File: config.mk
export PLATFORM = asap7
export DESIGN_NAME = window_average_dump_flat
export DESIGN_NICKNAME = d
export VERILOG_FILES = /design/src/rtl/window_average_dump_pkg.sv /design/src/rtl/window_average_dump_if.sv /design/src/rtl/window_average_dump_result_fifo2.sv /design/src/rtl/window_average_dump.sv /design/src/flat_wrapper.sv
export SDC_FILE = /design/constraint.sdc
export NUM_CORES = 1
export LEC_CHECK = 0
export BUFFER_PORTS_ARGS = -buffer_cell BUFx4_ASAP7_75t_R
export CORE_MARGIN = 1.2
export CORE_UTILIZATION = 35
export CORNER = WC
export CTS_CLUSTER_DIAMETER = 20
export CTS_CLUSTER_SIZE = 16
export DETAILED_ROUTE_END_ITERATION = 10
export GPL_TIMING_DRIVEN = 0
export HOLD_SLACK_MARGIN = 15.0
export SYNTH_ARGS = -nofsm -noshare
export SYNTH_HDL_FRONTEND = slang
export SYNTH_HIERARCHICAL = 1
export SYNTH_MINIMUM_KEEP_SIZE = 0
export SYNTH_SLANG_ARGS = --single-unit
File: constraint.sdc
# times in ps, capacitances in fF
create_clock -name clk -period 1760 [get_ports clk]
set_clock_uncertainty 10 [all_clocks]
set_input_delay 352 -clock clk [delete_from_list [all_inputs] [get_ports clk]]
set_output_delay 352 -clock clk [all_outputs]
set_load 5 [all_outputs]
File: src/rtl/window_average_dump_pkg.sv
// Shared definitions for the window averager: FSM state type, FIFO depth
// and a generic signed saturation helper.
package window_avg_pkg;

    localparam int FIFO_DEPTH = 2;

    typedef enum logic [0:0] {
        COUNT   = 1'b0,
        CAPTURE = 1'b1
    } state_e;

    // Clamp a signed value into the range of a signed 'width'-bit number.
    function automatic logic signed [63:0] sat_signed(input logic signed [63:0] value,
                                                      input int                width);
        logic signed [63:0] max_v;
        logic signed [63:0] min_v;
        max_v = (64'sd1 <<< (width - 1)) - 64'sd1;
        min_v = -(64'sd1 <<< (width - 1));
        if (value > max_v) begin
            return max_v;
        end else if (value < min_v) begin
            return min_v;
        end
        return value;
    endfunction

endpackage

File: src/rtl/window_average_dump_if.sv
// Valid/ready stream carrying one signed window average per transfer.
// The producer drives data/valid, the consumer drives ready.
interface window_average_dump_if #(
    parameter int OUT_W = 15
);
    logic [OUT_W-1:0] avg_data;
    logic             avg_valid;
    logic             avg_ready;

    modport master (output avg_data, output avg_valid, input avg_ready);
    modport slave  (input avg_data, input avg_valid, output avg_ready);
endinterface

File: src/rtl/window_average_dump_result_fifo2.sv
// Two-entry in-order result FIFO. A push into a full FIFO is accepted only
// when a pop happens on the same edge; otherwise it is dropped and flagged.
module result_fifo2
    import window_avg_pkg::*;
#(
    parameter int WIDTH = 15
) (
    input  logic             clk,
    input  logic             reset,
    input  logic             push_i,
    input  logic [WIDTH-1:0] data_i,
    input  logic             ready_i,
    output logic [WIDTH-1:0] data_o,
    output logic             valid_o,
    output logic             full_o,
    output logic             push_drop_o
);

    logic [WIDTH-1:0] mem_q [FIFO_DEPTH];
    logic [1:0]       count_q;
    logic [1:0]       count_d;
    logic             rd_ptr_q;
    logic             wr_ptr_q;
    logic             pop;
    logic             push_ok;

    assign valid_o     = (count_q != 2'd0);
    assign full_o      = (count_q == 2'(FIFO_DEPTH));
    assign pop         = valid_o && ready_i;
    assign push_ok     = push_i && (!full_o || pop);
    assign push_drop_o = push_i && full_o && !pop;
    assign data_o      = mem_q[rd_ptr_q];

    // Occupancy after this edge's push and pop.
    always_comb begin
        count_d = count_q;
        if (push_ok && !pop) begin
            count_d = count_q + 2'd1;
        end else if (!push_ok && pop) begin
            count_d = count_q - 2'd1;
        end
    end

    // Pointer and occupancy bookkeeping.
    always_ff @(posedge clk or posedge reset) begin
        if (reset) begin
            count_q  <= 2'd0;
            rd_ptr_q <= 1'b0;
            wr_ptr_q <= 1'b0;
        end else begin
            count_q <= count_d;
            if (pop) begin
                rd_ptr_q <= rd_ptr_q + 1'b1;
            end
            if (push_ok) begin
                wr_ptr_q <= wr_ptr_q + 1'b1;
            end
        end
    end

    // Per-entry storage; an entry changes only when it is the write target.
    for (genvar gi = 0; gi < FIFO_DEPTH; gi++) begin : g_entry
        always_ff @(posedge clk or posedge reset) begin
            if (reset) begin
                mem_q[gi] <= '0;
            end else if (push_ok && (wr_ptr_q == 1'(gi))) begin
                mem_q[gi] <= data_i;
            end
        end
    end

endmodule

File: src/rtl/window_average_dump.sv
// Per-window average of a free-running accumulator sum.
// Counts sample_en pulses; every 2^LOG2_WIN samples it takes the modular
// difference to the previous snapshot, shifts it down, saturates it and
// queues it in a 2-entry FIFO. Optional macro WINDOW_AVERAGE_ROUND_EN turns
// the floor shift into round-half-up.
module window_average_dump
    import window_avg_pkg::*;
#(
    parameter int SUM_W    = 25,
    parameter int LOG2_WIN = 4,
    parameter int IN_W     = 15,
    parameter int OUT_W    = 15
) (
    input  logic                  clk,
    input  logic                  reset,
    input  logic                  sample_en,
    input  logic [SUM_W-1:0]      sum_in,
    window_average_dump_if.master avg_bus,
    output logic                  ovf
);

    // Window sum must not be able to wrap, and the helper works at 64 bits.
    if (IN_W + LOG2_WIN > SUM_W) begin : g_bad_width
        $error("window_average_dump: IN_W + LOG2_WIN exceeds SUM_W");
    end
    if (LOG2_WIN < 1 || SUM_W > 62 || OUT_W < 2) begin : g_bad_param
        $error("window_average_dump: unsupported parameter combination");
    end

    localparam logic [LOG2_WIN-1:0] CNT_MAX = '1;

    state_e              state_q;
    state_e              state_d;
    logic [LOG2_WIN-1:0] cnt_q;
    logic [SUM_W-1:0]    base_q;
    logic [OUT_W-1:0]    res_q;
    logic                res_vld_q;
    logic                ovf_q;

    logic signed [SUM_W-1:0] diff_w;
    logic signed [SUM_W:0]   ext_w;
    logic signed [SUM_W:0]   shifted_w;
    logic signed [63:0]      sat_w;
    logic                    sat_unused;
    logic [OUT_W-1:0]        avg_w;
    logic                    push_drop_w;
    logic                    full_unused;

    // Modular difference: correct window sum even after the sum wraps.
    assign diff_w = sum_in - base_q;

`ifdef WINDOW_AVERAGE_ROUND_EN
    localparam logic signed [SUM_W:0] RND = {{SUM_W{1'b0}}, 1'b1} << (LOG2_WIN - 1);
    assign ext_w = {diff_w[SUM_W-1], diff_w} + RND;
`else
    assign ext_w = {diff_w[SUM_W-1], diff_w};
`endif

    assign shifted_w  = ext_w >>> LOG2_WIN;
    assign sat_w      = sat_signed({{(63 - SUM_W){shifted_w[SUM_W]}}, shifted_w}, OUT_W);
    assign avg_w      = sat_w[OUT_W-1:0];
    assign sat_unused = ^sat_w[63:OUT_W];

    // Enter CAPTURE for one cycle after the last sample of a window.
    always_comb begin
        state_d = COUNT;
        if (sample_en && (cnt_q == CNT_MAX)) begin
            state_d = CAPTURE;
        end
    end

    // Sample counting, snapshot and result register stage.
    always_ff @(posedge clk or posedge reset) begin
        if (reset) begin
            state_q   <= COUNT;
            cnt_q     <= '0;
            base_q    <= '0;
            res_q     <= '0;
            res_vld_q <= 1'b0;
        end else begin
            state_q   <= state_d;
            res_vld_q <= (state_q == CAPTURE);
            if (sample_en) begin
                cnt_q <= cnt_q + LOG2_WIN'(1);
            end
            if (state_q == CAPTURE) begin
                base_q <= sum_in;
                res_q  <= avg_w;
            end
        end
    end

    // Sticky overflow: set whenever a result is dropped by the full FIFO.
    always_ff @(posedge clk or posedge reset) begin
        if (reset) begin
            ovf_q <= 1'b0;
        end else if (push_drop_w) begin
            ovf_q <= 1'b1;
        end
    end

    assign ovf = ovf_q;

    result_fifo2 #(
        .WIDTH (OUT_W)
    ) u_fifo (
        .clk         (clk),
        .reset       (reset),
        .push_i      (res_vld_q),
        .data_i      (res_q),
        .ready_i     (avg_bus.avg_ready),
        .data_o      (avg_bus.avg_data),
        .valid_o     (avg_bus.avg_valid),
        .full_o      (full_unused),
        .push_drop_o (push_drop_w)
    );

endmodule

File: src/flat_wrapper.sv
// flat-port wrapper written by rule: the top's interface ports become plain ports
module window_average_dump_flat import window_avg_pkg::*;
#(
    parameter int SUM_W    = 25,
    parameter int LOG2_WIN = 4,
    parameter int IN_W     = 15,
    parameter int OUT_W    = 15
)
  (clk, reset, sample_en, sum_in, ovf, avg_bus_avg_data, avg_bus_avg_valid, avg_bus_avg_ready);
  window_average_dump_if #(.OUT_W(OUT_W)) avg_bus_i ();
  input  logic clk;
  input  logic reset;
  input  logic sample_en;
  input  logic [SUM_W-1:0] sum_in;
  output logic ovf;
  output wire logic [$bits(avg_bus_i.avg_data)-1:0] avg_bus_avg_data;
  output wire logic [$bits(avg_bus_i.avg_valid)-1:0] avg_bus_avg_valid;
  input wire logic [$bits(avg_bus_i.avg_ready)-1:0] avg_bus_avg_ready;
  assign avg_bus_avg_data = avg_bus_i.avg_data;
  assign avg_bus_avg_valid = avg_bus_i.avg_valid;
  assign avg_bus_i.avg_ready = avg_bus_avg_ready;
  window_average_dump #(.SUM_W(SUM_W), .LOG2_WIN(LOG2_WIN), .IN_W(IN_W), .OUT_W(OUT_W)) u_core (.clk(clk), .reset(reset), .sample_en(sample_en), .sum_in(sum_in), .avg_bus(avg_bus_i), .ovf(ovf));
endmodule
* Word-level counts from Yosys, hierarchy flattened
Index checks and enable logic that the tools add are counted.
Operators by class: add/sub/neg operators 6, $mul 0, div/mod/pow operators 0, magnitude comparators 3, equal/unequal tests 2, shifts and indexed selects 0, multiplexer cells 11, bitwise logic cells 2, reduce and logical (&&, ||, !) cells 15
Operator list (number):
- $mux W15 | 6
- $sub A25 B25 Y25 | 1
- $gt A21 B15 Y1 const B | 1
- $lt A21 B15 Y1 const B | 1
- $logic_and A1 B1 Y1 | 9
- $add A4 B1 Y4 const B | 1
- $eq A4 B4 Y1 const B | 1
- $mux W2 | 2
- $reduce_bool A2 Y1 | 2
- $logic_not A1 Y1 | 3
- $mux W1 | 3
- $add A1 B1 Y1 const B | 2
- $add A2 B1 Y2 const B | 1
- $eq A2 B2 Y1 const B | 1
- $ge A2 B2 Y1 const B | 1
- $not A1 Y2 | 1
- $sub A2 B1 Y2 const B | 1
- $logic_or A1 B1 Y1 | 1
- $not A1 Y1 | 1
Word-level totals: bits in registers 81, bits in latches 0, RAM bits 0, memory bits (read-only) 0, bits of input ports 29, output and inout bits 17, memories kept 0

* Logic depth before layout (Yosys ltp)
Gate-level depths: netlist of run 1.
depth after elaboration 8, depth in mapped cells 11

* Hierarchy
The synthesis of run 1 kept the hierarchy.
Modules (own cells, without submodules):
- window_average_dump | times used 1, cells each 432, area an instance 59.997 um2
- result_fifo2 | times used 1, cells each 248, area an instance 33.738 um2

* Worst setup path after synthesis of run 1
Ideal clock, no wire load.
kind input-to-reg, start input port sum_in[8], end register u_core.res_q[10], library setup time 12.0 ps, arrival 846.4 ps, slack 891.6 ps, cell stages on the path 11, buffers on the path 2, cells stage by stage BUFx3 OA211x2 AO21x1 MAJx2 AO21x1 AO32x1 AO221x1 OA211x2 AO32x1 BUFx6f AO22x2
On the way: longest elaborated chain between the ends 5, elaborated cells on any way between the ends 7, those cells by class add/sub: 1; order compare: 2; mux: 4
Ends and longest elaborated chain:
- from (decl) | line flat_wrapper.sv:14 | input logic [SUM_W-1:0] sum_in;
- $sub A25 B25 Y25 * | line window_average_dump.sv:50 | assign diff_w = sum_in - base_q;
- $lt A21 B15 Y1 | line window_average_dump_pkg.sv:21 | end else if (value < min_v) begin
- $mux W1 | line window_average_dump_pkg.sv:21
- $mux W1 | line window_average_dump_pkg.sv:19 | if (value > max_v) begin
- $mux W15 * | line window_average_dump_pkg.sv:24 | return value;
- to (signal assigned) | line window_average_dump.sv:88 | res_q <= avg_w;
- to (decl) | line window_average_dump.sv:36 | logic [OUT_W-1:0] res_q;
Every way passes the cells marked *; elsewhere a longest branch is shown, timed or not. A chain may end at the register's enable or synchronous reset.

* Final worst setup path of run 1
start input port sum_in[1], end register u_core.res_q[3]
The elaborated chain is that of the path after synthesis.

==> run summary, run 1 <==
Crit Path Class: in2reg
H-tree depth: 3
Starting Density: 0.3545
Finished Cell Area: 107.0 sq um
crit path cell chain: BUFx4 > OA211x2 > OR3x1 > AO21x1 > AO21x1 > AO32x1 > AO221x1 > OA211x2 > AO32x1 > BUFx6f > AO22x2
CTS tree: built
hold endpoint: u_core/u_fifo/mem_q[15]
VDD IR max: 0.001433 V
number of DRC markers in iteration 0: 94
pwr dens: 3222 nW/um^2
Post-Route Setup TNS: 0 ps
die area: 351.8 sq um
total gr overflow: 0
outcome: finished clean
Die X: 18.76 um
post-DR vias/cell: 6.710
DRT antenna net count: 0
Core ar.: 264.2 sq um
Tot GR Track Use: 0.06236
DP HPWL: 1425 um
Skew-Pair Late Insertion Delay: 97 ps
max-cap violation count: 0
worst reg2reg path depth: 10
RSZ-0062 raised after global routing: no
final net count: 840
period utilisation layout: 0.4752
WP buf/inv: 2
RD Place Congestion: 0.5604
M3 Wirelength: 872 um
Least-Margin Pin Slew: 132.4 ps
area of the mapped netlist: 93.65 sq um
CTS Root Cell: BUFx4
global-route wire length before repair: 2873 um
share of cells above drive strength 1: 0.4240
R2R setup slack: 1078 ps
max layer used: M5
First-pass DRT Iterations: 4
Rel. slew slack: 0.5864
dpl cell area: 105.3 sq um
Hold Path Stages: 1
CP required: 1837 ps
Fmax: 1.196 GHz
reg2reg end: u_core/res_q[3]
die extent in y: 18.76 um
Area Growth Syn to Fin: 14.23%
Seq. cell area: 30.71 sq um
min Tclk post-route: 836.4 ps
Final Max Tran Viols: 0
clk buf depth: 2
Top-Level Pins: 46
HP Class: reg2reg
final wirelength: 1768 um
via count: 6,281
IO buf count: 39
WP data arrival: 914 ps
hold-fix buffers at CTS: 0
worst r2r src: u_core/base_q[1]
M2 wire length: 747 um
DRC Markers: 0
CTS sink cnt: 81
Hold Vio Cnt, Final: 0
Worst setup EP type: flip-flop
Setup Fix Bufs, Post-CTS: 0
area used by multi-input combinational logic: 54.06 sq um
CP max-delay cell: AO32x1
DP Cell Count: 920
fill count: 1,374
WL per Instance: 1.889 um
Gates resized, CTS repair: 0
CP max FO: 10
TritonCTS buffer count: 9
largest net degree at the start of global routing: 21
kind of cell adding the most delay to the critical path: compound AO/OA/AOI/OAI gates
Worst-path clk slew: 37 ps
Syn Inst Count: 679
slowest stage delay, CP: 68 ps
Synth Warn #: 34
Inserted Diodes: 0
routed length on M4: 108 um
via count of the first global-routing pass: 5,890
Critical Path Start Type: input port
Final Setup Violations: 0
Hold Crit Start: u_core/u_fifo/mem_q[15]
Rows: 60
final std cells w/o fill: 936
LEAKAGE: 1062 nW
Mapped Avg Cell Area: 0.1379 sq um
area by class of cell:
cell class | count | share of cell area
Multi-Input combinational cell | 474 | 0.5054
Buffer | 64 | 0.05738
Tie cell | 81 | 0.03312
Clock inverter | 2 | 0.001363
Clock buffer | 14 | 0.01390
Tap cell | 120 | 0.03271
Timing Repair Buffer | 42 | 0.04402
Sequential cell | 81 | 0.2870
Inverter | 58 | 0.02508
power by group:
group / total (W) / internal, W / switching [W]
registers: 0.0000950 / 0.0000763 / 0.0000184
logic: 0.000223 / 0.000121 / 0.000102
clock network: 0.0000266 / 0.0000118 / 0.0000147
total: 0.000345 / 0.000209 / 0.000135
per-layer routing:
layer / global-route usage / up-vias
M1: - / 2518
M2: 0.1475 / 3506
M3: 0.1255 / 224
M4: 0.01397 / 33
M5: 0.01712 / 0
M6: 0 / 0
M7: 0 / -
how the worst max path moves through the flow:
stage                     startpoint               end  slack [ps]  cells after the start
after global placement     sum_in[1]   u_core/res_q[9]         825                     11
after detailed placement   sum_in[1]   u_core/res_q[9]         823                     11
after CTS                  sum_in[1]   u_core/res_q[9]         925                     11
after global routing       sum_in[1]   u_core/res_q[8]         916                     11
after floorplan            sum_in[8]  u_core/res_q[10]         892                     11
final                      sum_in[1]   u_core/res_q[3]         924                     11
worst register-to-register path, stage by stage (launching register included):
cell and delay [ps]:
DFFASRHQNx1 124, OA211x2 77, OR3x1 54, AO21x1 47, AO21x1 47, AO32x1 57
AO221x1 51, OA211x2 57, AO32x1 68, BUFx6f 44, AO22x2 40
placed cells by master (no fill, tap or decap), types with 24 or more instances in the layout:
cell type,n
AND2x2,44
AND3x1,24
AO21x1,28
BUFx2,42
BUFx4,48
DFFASRHQNx1,81
INVx1,54
NAND2x1,64
OA211x2,30
OA21x2,44
TIEHIx1,81
XNOR2x2,35
registers in the layout, indices dropped and copies added, names as in the netlist:
register / count
u_core/ovf: 1
u_core/u_fifo/wr_ptr_q: 1
u_core/u_fifo/mem_q: 30
u_core/res_vld_q: 1
u_core/res_q: 15
u_core/u_fifo/rd_ptr_q: 1
u_core/u_fifo/count_q: 2
u_core/cnt_q: 4
u_core/base_q: 25
u_core/state_q: 1
metrics by stage:
step                total power, W  hold slack [ps]    util  worst slack (ps)
CTS                      0.0003464            74.59  0.4049             925.4
floorplan                0.0002900            71.37       -             891.6
global placement         0.0003187            74.74  0.3959             824.9
global route             0.0003599            76.64  0.4049             916.0
detailed placement       0.0003203            75.13  0.3987             823.4
finish                   0.0003446            73.67  0.4049             923.6
Power figures use the tool's default switching activity.
==> run 2, diff against run 1 <==
--- a/config.mk
+++ b/config.mk
@@ -5,6 +5,7 @@
 export SDC_FILE = /design/constraint.sdc
 export NUM_CORES = 1
 export LEC_CHECK = 0
+export ABC_AREA = 1
 export BUFFER_PORTS_ARGS = -buffer_cell BUFx4_ASAP7_75t_R
 export CORE_MARGIN = 1.2
 export CORE_UTILIZATION = 35
==> constraint.sdc (replaced) <==
# times in ps, capacitances in fF
create_clock -name clk -period 721 [get_ports clk]
set_clock_uncertainty 10 [all_clocks]
set_input_delay 144.2 -clock clk [delete_from_list [all_inputs] [get_ports clk]]
set_output_delay 144.2 -clock clk [all_outputs]
set_load 5 [all_outputs]
==> run 2 against run 1 <==
  * Largest cell class unchanged
  * Power grew 120%
  * Worst hold slack lost 10 ps
  * Utilization grew 1.6 points
  * Sequential power grew 120%
==> run summary, run 2 <==
commonest non-fill, non-tap cell in the layout: INVx1
post-DR vias/cell: 5.887 (was 6.710)
min Tclk post-route: 623.2 ps
Final Setup Violations: 0 (unchanged)
number of DRC markers in iteration 0: 96 (was 94)
hold-fix buffers at CTS: 0 (unchanged)
R2R setup slack: 98 ps (was 1078 ps)
worst r2r src: u_core/base_q[5] (was u_core/base_q[1])
Die X: 17.86 um (was 18.76 um)
final std cells w/o fill: 890 (was 936)
Post-Route Setup TNS: 0 ps (unchanged)
VDD IR max: 0.002500 V (was 0.001433 V)
Area Growth Syn to Fin: 17.03% (was 14.23%)
CTS Root Cell: BUFx4 (unchanged)
IO buf count: 45 (was 39)
Final Max Tran Viols: 0 (unchanged)
Inserted Diodes: 0 (unchanged)
HP Class: in2async (was reg2reg)
Starting Density: 0.3595 (was 0.3545)
max reg flops: 30 (unchanged)
synth top area cells: DFFASRHQNx1 37%, OAI21x1 8.6%, NOR2x1 8.3%, XOR2x2 8.2%, NAND2x1 7.7%
WP data arrival: 683 ps (was 914 ps)
clk buf depth: 2 (unchanged)
Syn Inst Count: 635 (was 679)
DP Cell Count: 874 (was 920)
final worst setup slack: 97.76 ps (was 923.6 ps)
Critical Path Start Type: flip-flop (was input port)
Worst-path clk slew: 47 ps (was 37 ps)
Gates resized, CTS repair: 0 (unchanged)
total gr overflow: 0 (unchanged)
Setup Fix Bufs, Post-CTS: 0 (unchanged)
First-pass DRT Iterations: 6 (was 4)
Finished Cell Area: 97.89 sq um (was 107.0 sq um)
CTS sink cnt: 81 (unchanged)
DRC Markers: 0 (unchanged)
Top-Level Pins: 46 (unchanged)
dpl ws: 48.37 ps (was 823.4 ps)
outcome: finished clean (unchanged)
DP HPWL: 1126 um (was 1425 um)
top-count cell post-synth: INVx1
Fmax: 1.605 GHz
Rows: 56 (was 60)
LEAKAGE: 880.4 nW (was 1062 nW)
Skew-Pair Late Insertion Delay: 100 ps (was 97 ps)
period utilisation layout: 0.8644
Top reg by flops: u_core/u_fifo/mem_q (unchanged)
largest net degree at the start of global routing: 20 (was 21)
total power: 0.0007525 W (was 0.0003446 W)
die area: 318.9 sq um (was 351.8 sq um)
biggest regs: u_core/u_fifo/mem_q: 30 flops, u_core/base_q: 25 flops, u_core/res_q: 15 flops (unchanged)
global-route wire length before repair: 2364 um (was 2873 um)
Critical path origin: u_core/base_q[5] (was sum_in[1])
CP max FO: 10 (unchanged)
via count of the first global-routing pass: 5,159 (was 5,890)
Synth Warn #: 34 (unchanged)
Netlist cell types: 27
WL per Instance: 1.566 um (was 1.889 um)
max-cap violation count: 0 (unchanged)
die extent in y: 17.86 um (was 18.76 um)
via count: 5,239 (was 6,281)
Synth async-reset ratio: 1.000
share of cells above drive strength 1: 0.2429 (was 0.4240)
register area share after synthesis: 0.3671
worst reg2reg path depth: 13 (was 10)
RD Place Congestion: 0.5345 (was 0.5604)
area of the mapped netlist: 83.65 sq um (was 93.65 sq um)
Rel. slew slack: 0.5290 (was 0.5864)
pwr dens: 7687 nW/um^2 (was 3222 nW/um^2)
top cells by count, synth: 85 x INVx1, 81 x DFFASRHQNx1, 79 x NOR2x1
Hold Vio Cnt, Final: 0 (unchanged)
DRT antenna net count: 0 (unchanged)
largest area contributor in the netlist: DFFASRHQNx1
final wirelength: 1394 um (was 1768 um)
Worst setup EP type: flip-flop (unchanged)
Yosys reg bits: 81
CTS tree: built (unchanged)
most frequent cells in the layout: 83 x INVx1, 81 x DFFASRHQNx1, 81 x TIEHIx1 (was 81 x DFFASRHQNx1, 81 x TIEHIx1, 64 x NAND2x1)
Core ar.: 232.7 sq um (was 264.2 sq um)
Crit Path Class: reg2reg (was in2reg)
TritonCTS buffer count: 9 (unchanged)
RSZ-0062 raised after global routing: no (unchanged)
final net count: 802 (was 840)
Main synth FF type: DFFASRHQNx1
CP required: 781 ps (was 1837 ps)
reg2reg end: u_core/res_q[8] (was u_core/res_q[3])
H-tree depth: 3 (unchanged)
Mapped Avg Cell Area: 0.1317 sq um (was 0.1379 sq um)
dpl cell area: 95.72 sq um (was 105.3 sq um)
Least-Margin Pin Slew: 150.7 ps (was 132.4 ps)
share of Yosys cell area claimed by the top area cell type: 0.3671
CP Capture Point: u_core/res_q[8] (was u_core/res_q[3])
Tot GR Track Use: 0.05590 (was 0.06236)
==> run 2: changes by cell type in the layout (fill, tap and decap cells not counted), moves of 22 or more <==
cell     change
NOR2x1      +68
AOI21x1     +42
AO21x1      +41
OAI21x1     +41
OA21x2      -39
BUFx2       -30
OA211x2     -30
INVx1       +29
XNOR2x2     -24
OR4x1       -22
==> run 2: cell families (layout without fill, tap and decap cells) <==
| logic type | count (synthesis) | after routing | synth area share |
|---|---|---|---|
| and+or+nand+nor | 210 | 210 | 0.2304 |
| AOI/OAI and AO/OA | 180 | 180 | 0.2261 |
| buffers and inverters | 105 | 169 | 0.06659 |
| DFF | 81 | 81 | 0.3671 |
| xor gates and xnor gates | 55 | 55 | 0.1056 |
| adders and majority gates | 2 | 2 | 0.003138 |
| other | 2 | 81 | 0.001046 |
==> run 2: worst min path at each step <==
stage / to / slack (ps)
floorplan: u_core/res_q[14] / 70
global placement: u_core/res_q[14] / 74
detailed placement: u_core/res_q[14] / 74
CTS: u_core/res_q[11] / 59
global route: u_core/res_q[7] / 58
finish: u_core/res_q[7] / 63
==> run 2: where the power goes <==
part	internal (W)	leakage, nW	switching, W	total [W]
logic	0.000219	655	0.000255	0.000475
registers	0.000168	196	0.0000398	0.000208
clock network	0.0000273	29.6	0.0000421	0.0000694
==> run 2: worst max-delay path, cell delays in order (launching register included) <==
cell,delay [ps]
DFFASRHQNx1,137
XNOR2x1,54
NOR2x2,36
INVx2,21
NOR2x1,22
NAND2x1,26
AOI21x1,28
AOI21x1,29
OA21x2,39
XOR2x2,48
NAND2x2,25
OAI21x1,46
BUFx6f,51
AOI21x1,19
==> run 2: final cells by class <==
type / count / area [sq um]
plain buffers: 18 / 1.706
flip-flops and latches: 81 / 30.71
inverters: 87 / 3.893
well taps: 112 / 3.266
fillers: 1252 / 134.8
multi-input cells: 447 / 47.28
clock inverters: 5 / 0.9769
clock buffers: 11 / 1.196
tie cells: 81 / 3.543
repair buffers: 48 / 5.322
==> run 2: layer usage <==
layer / vias up / track usage / wire [um]
M1: 2194 / - / -
M2: 2868 / 0.1307 / 610
M3: 143 / 0.1097 / 667
M4: 32 / 0.01529 / 69
M5: 2 / 0.01821 / 46
M6: 0 / 0 / 0
M7: - / 0 / 0
==> run 2: stage by stage <==
| stage | hold slack (ps) | utilization |
|---|---|---|
| 2_1_floorplan | 69.62 | - |
| 3_3_place_gp | 73.90 | 0.4081 |
| 3_5_place_dp | 73.97 | 0.4113 |
| 4_1_cts | 59.10 | 0.4207 |
| 5_1_grt | 57.96 | 0.4207 |
| 6_report | 63.34 | 0.4207 |
==> run 3, diff against run 2 <==
--- a/config.mk
+++ b/config.mk
@@ -8,13 +8,14 @@
 export ABC_AREA = 1
 export BUFFER_PORTS_ARGS = -buffer_cell BUFx4_ASAP7_75t_R
 export CORE_MARGIN = 1.2
-export CORE_UTILIZATION = 35
+export CORE_UTILIZATION = 55
 export CORNER = WC
 export CTS_CLUSTER_DIAMETER = 20
 export CTS_CLUSTER_SIZE = 16
 export DETAILED_ROUTE_END_ITERATION = 10
 export GPL_TIMING_DRIVEN = 0
 export HOLD_SLACK_MARGIN = 15.0
+export PLACE_DENSITY = 0.78
 export SYNTH_ARGS = -nofsm -noshare
 export SYNTH_HDL_FRONTEND = slang
 export SYNTH_HIERARCHICAL = 1
==> run 3 against run 2 <==
  * Worst hold slack got worse by 1.7 ps
  * Count of clock-buffer cells in the layout unchanged
  * Wire length decreased by 5.5%
  * Cell count shrank 2.5%
  * Utilization rose by 23 points
  * Combinational power barely moved
  * Sequential cell count stayed put
  * Critical path type unchanged
  * Largest cell class unchanged
  * Largest power group unchanged
==> run summary, run 3 (same netlist as run 2, synthesis figures left out) <==
RSZ-0062 raised after global routing: no (unchanged)
WL per Instance: 1.518 um (was 1.566 um)
CP max FO: 10 (unchanged)
VDD IR max: 0.001916 V (was 0.002500 V)
Final Max Tran Viols: 0 (unchanged)
Final Setup Violations: 0 (unchanged)
hold_ws: 61.61 ps (was 63.34 ps)
routed length on M4: 91 um (was 69 um)
min Tclk post-route: 620.7 ps (was 623.2 ps)
RD Place Congestion: 0.5354 (was 0.5345)
commonest non-fill, non-tap cell in the layout: INVx1 (unchanged)
worst r2r src: u_core/base_q[5] (unchanged)
CP required: 778 ps (was 781 ps)
IO buf count: 45 (unchanged)
WP buf/inv: 2 (unchanged)
DP HPWL: 1105 um (was 1126 um)
hold-fix buffers at CTS: 0 (unchanged)
WP data arrival: 678 ps (was 683 ps)
die area: 217.0 sq um (was 318.9 sq um)
via count: 5,302 (was 5,239)
final net count: 802 (unchanged)
R2R setup slack: 100 ps (was 98 ps)
crit path cell chain: XNOR2x1 > NOR2x2 > INVx2 > NOR2x1 > NAND2x1 > AOI21x1 > AOI21x1 > OA21x2 > XOR2x2 > NAND2x2 > OAI21x1 > BUFx6f > AOI21x1 (unchanged)
Crit Path Class: reg2reg (unchanged)
slowest stage delay, CP: 134 ps (was 137 ps)
TritonCTS buffer count: 9 (unchanged)
Starting Density: 0.5616 (was 0.3595)
die extent in y: 14.73 um (was 17.86 um)
biggest regs: u_core/u_fifo/mem_q: 30 flops, u_core/base_q: 25 flops, u_core/res_q: 15 flops (unchanged)
H-tree depth: 3 (unchanged)
period utilisation layout: 0.8610 (was 0.8644)
worst reg2reg path depth: 13 (unchanged)
Fmax: 1.611 GHz (was 1.605 GHz)
clk buf depth: 2 (unchanged)
Die X: 14.73 um (was 17.86 um)
outcome: finished clean (unchanged)
Top-Level Pins: 46 (unchanged)
M3 Wirelength: 669 um (was 667 um)
First-pass DRT Iterations: 3 (was 6)
CTS sink cnt: 81 (unchanged)
Tot GR Track Use: 0.07966 (was 0.05590)
max reg flops: 30 (unchanged)
DRC Markers: 0 (unchanged)
Critical Path Most Common Cell: AOI21x1 (unchanged)
Worst-path clk slew: 41 ps (was 47 ps)
Worst setup EP type: flip-flop (unchanged)
kind of cell adding the most delay to the critical path: compound AO/OA/AOI/OAI gates (unchanged)
Post-Route Setup TNS: 0 ps (unchanged)
max-cap violation count: 0 (unchanged)
CTS Root Cell: BUFx4 (unchanged)
Critical path origin: u_core/base_q[5] (unchanged)
Rel. slew slack: 0.5375 (was 0.5290)
reg2reg end: u_core/res_q[4] (was u_core/res_q[8])
pwr dens: 7754 nW/um^2 (was 7687 nW/um^2)
Final Util: 0.6502 (was 0.4207)
Core ar.: 148.9 sq um (was 232.7 sq um)
cell count along the critical path: 13 (unchanged)
CP Capture Point: u_core/res_q[4] (was u_core/res_q[8])
number of DRC markers in iteration 0: 58 (was 96)
Inserted Diodes: 0 (unchanged)
largest net degree at the start of global routing: 22 (was 20)
LEAKAGE: 880.7 nW (was 880.4 nW)
most frequent cells in the layout: 83 x INVx1, 81 x DFFASRHQNx1, 81 x TIEHIx1 (unchanged)
final wirelength: 1318 um (was 1394 um)
Hold Vio Cnt, Final: 0 (unchanged)
CTS tree: built (unchanged)
Gates resized, CTS repair: 0 (unchanged)
via count of the first global-routing pass: 5,265 (was 5,159)
HP Class: in2async (unchanged)
Skew-Pair Late Insertion Delay: 95 ps (was 100 ps)
Least-Margin Pin Slew: 148.0 ps (was 150.7 ps)
CP max-delay cell: DFFASRHQNx1 (unchanged)
Area Growth Syn to Fin: 15.78% (was 17.03%)
DRT antenna net count: 0 (unchanged)
Rows: 45 (was 56)
Setup Fix Bufs, Post-CTS: 0 (unchanged)
M2 wire length: 519 um (was 610 um)
total gr overflow: 0 (unchanged)
share of cells above drive strength 1: 0.2429 (unchanged)
post-DR vias/cell: 6.108 (was 5.887)
Critical Path Start Type: flip-flop (unchanged)
Top reg by flops: u_core/u_fifo/mem_q (unchanged)
global-route wire length before repair: 2291 um (was 2364 um)
run 3: cell types whose count changed in the layout (fill, tap and decap cells not counted), sizes merged:
cell / previous run / this run
CKINVDC: 2 / 0
INV: 90 / 92
run 3: cell type report:
| class | instances | area [sq um] |
|---|---|---|
| plain buffers | 18 | 1.706 |
| fillers | 844 | 52.09 |
| clock inverters | 5 | 0.4666 |
| repair buffers | 48 | 5.351 |
| multi-input cells | 447 | 47.28 |
| tie cells | 81 | 3.543 |
| flip-flops and latches | 81 | 30.71 |
| well taps | 90 | 2.624 |
| clock buffers | 11 | 1.268 |
| inverters | 87 | 3.893 |
run 3: worst min path at each step:
stage / depth (start not counted) / startpoint / endpoint
floorplan: 1 / u_core/res_q[14] / u_core/res_q[14]
global placement: 1 / u_core/res_q[14] / u_core/res_q[14]
detailed placement: 1 / u_core/res_q[14] / u_core/res_q[14]
CTS: 2 / reset / u_core/ovf
global route: 2 / reset / u_core/ovf
finish: 2 / reset / u_core/ovf
run 3: routing by layer:
layer	GRT usage	part of all wire
M2	0.1759	0.39
M3	0.1664	0.51
M4	0.02067	0.069
M5	0.02506	0.028
M6	0	0
M7	0	0
run 3: per-stage QoR:
stage	cells	cell area [sq um]	total power, W	setup WS, ps
detailed placement	852	95.11	0.0006896	47.52
global route	868	96.84	0.0007837	67.23
CTS	868	96.84	0.0007553	94.54
floorplan	714	87.10	0.0006199	127.7
global placement	849	94.32	0.0006816	55.12
finish	868	96.84	0.0007509	100.3
run 3: worst reg2reg max path, stage by stage (launching register included):
cell and delay (ps):
DFFASRHQNx1 134, XNOR2x1 55, NOR2x2 36, INVx2 21, NOR2x1 22, NAND2x1 27, AOI21x1 28, AOI21x1 30
OA21x2 39, XOR2x2 48, NAND2x2 25, OAI21x1 46, BUFx6f 50, AOI21x1 22
run 3: power by group:
group | switching [W] | total (W) | internal [W] | leakage [nW]
clock network | 0.0000386 | 0.0000667 | 0.0000281 | 29.2
logic | 0.000255 | 0.000475 | 0.000219 | 656
registers | 0.0000405 | 0.000209 | 0.000168 | 196
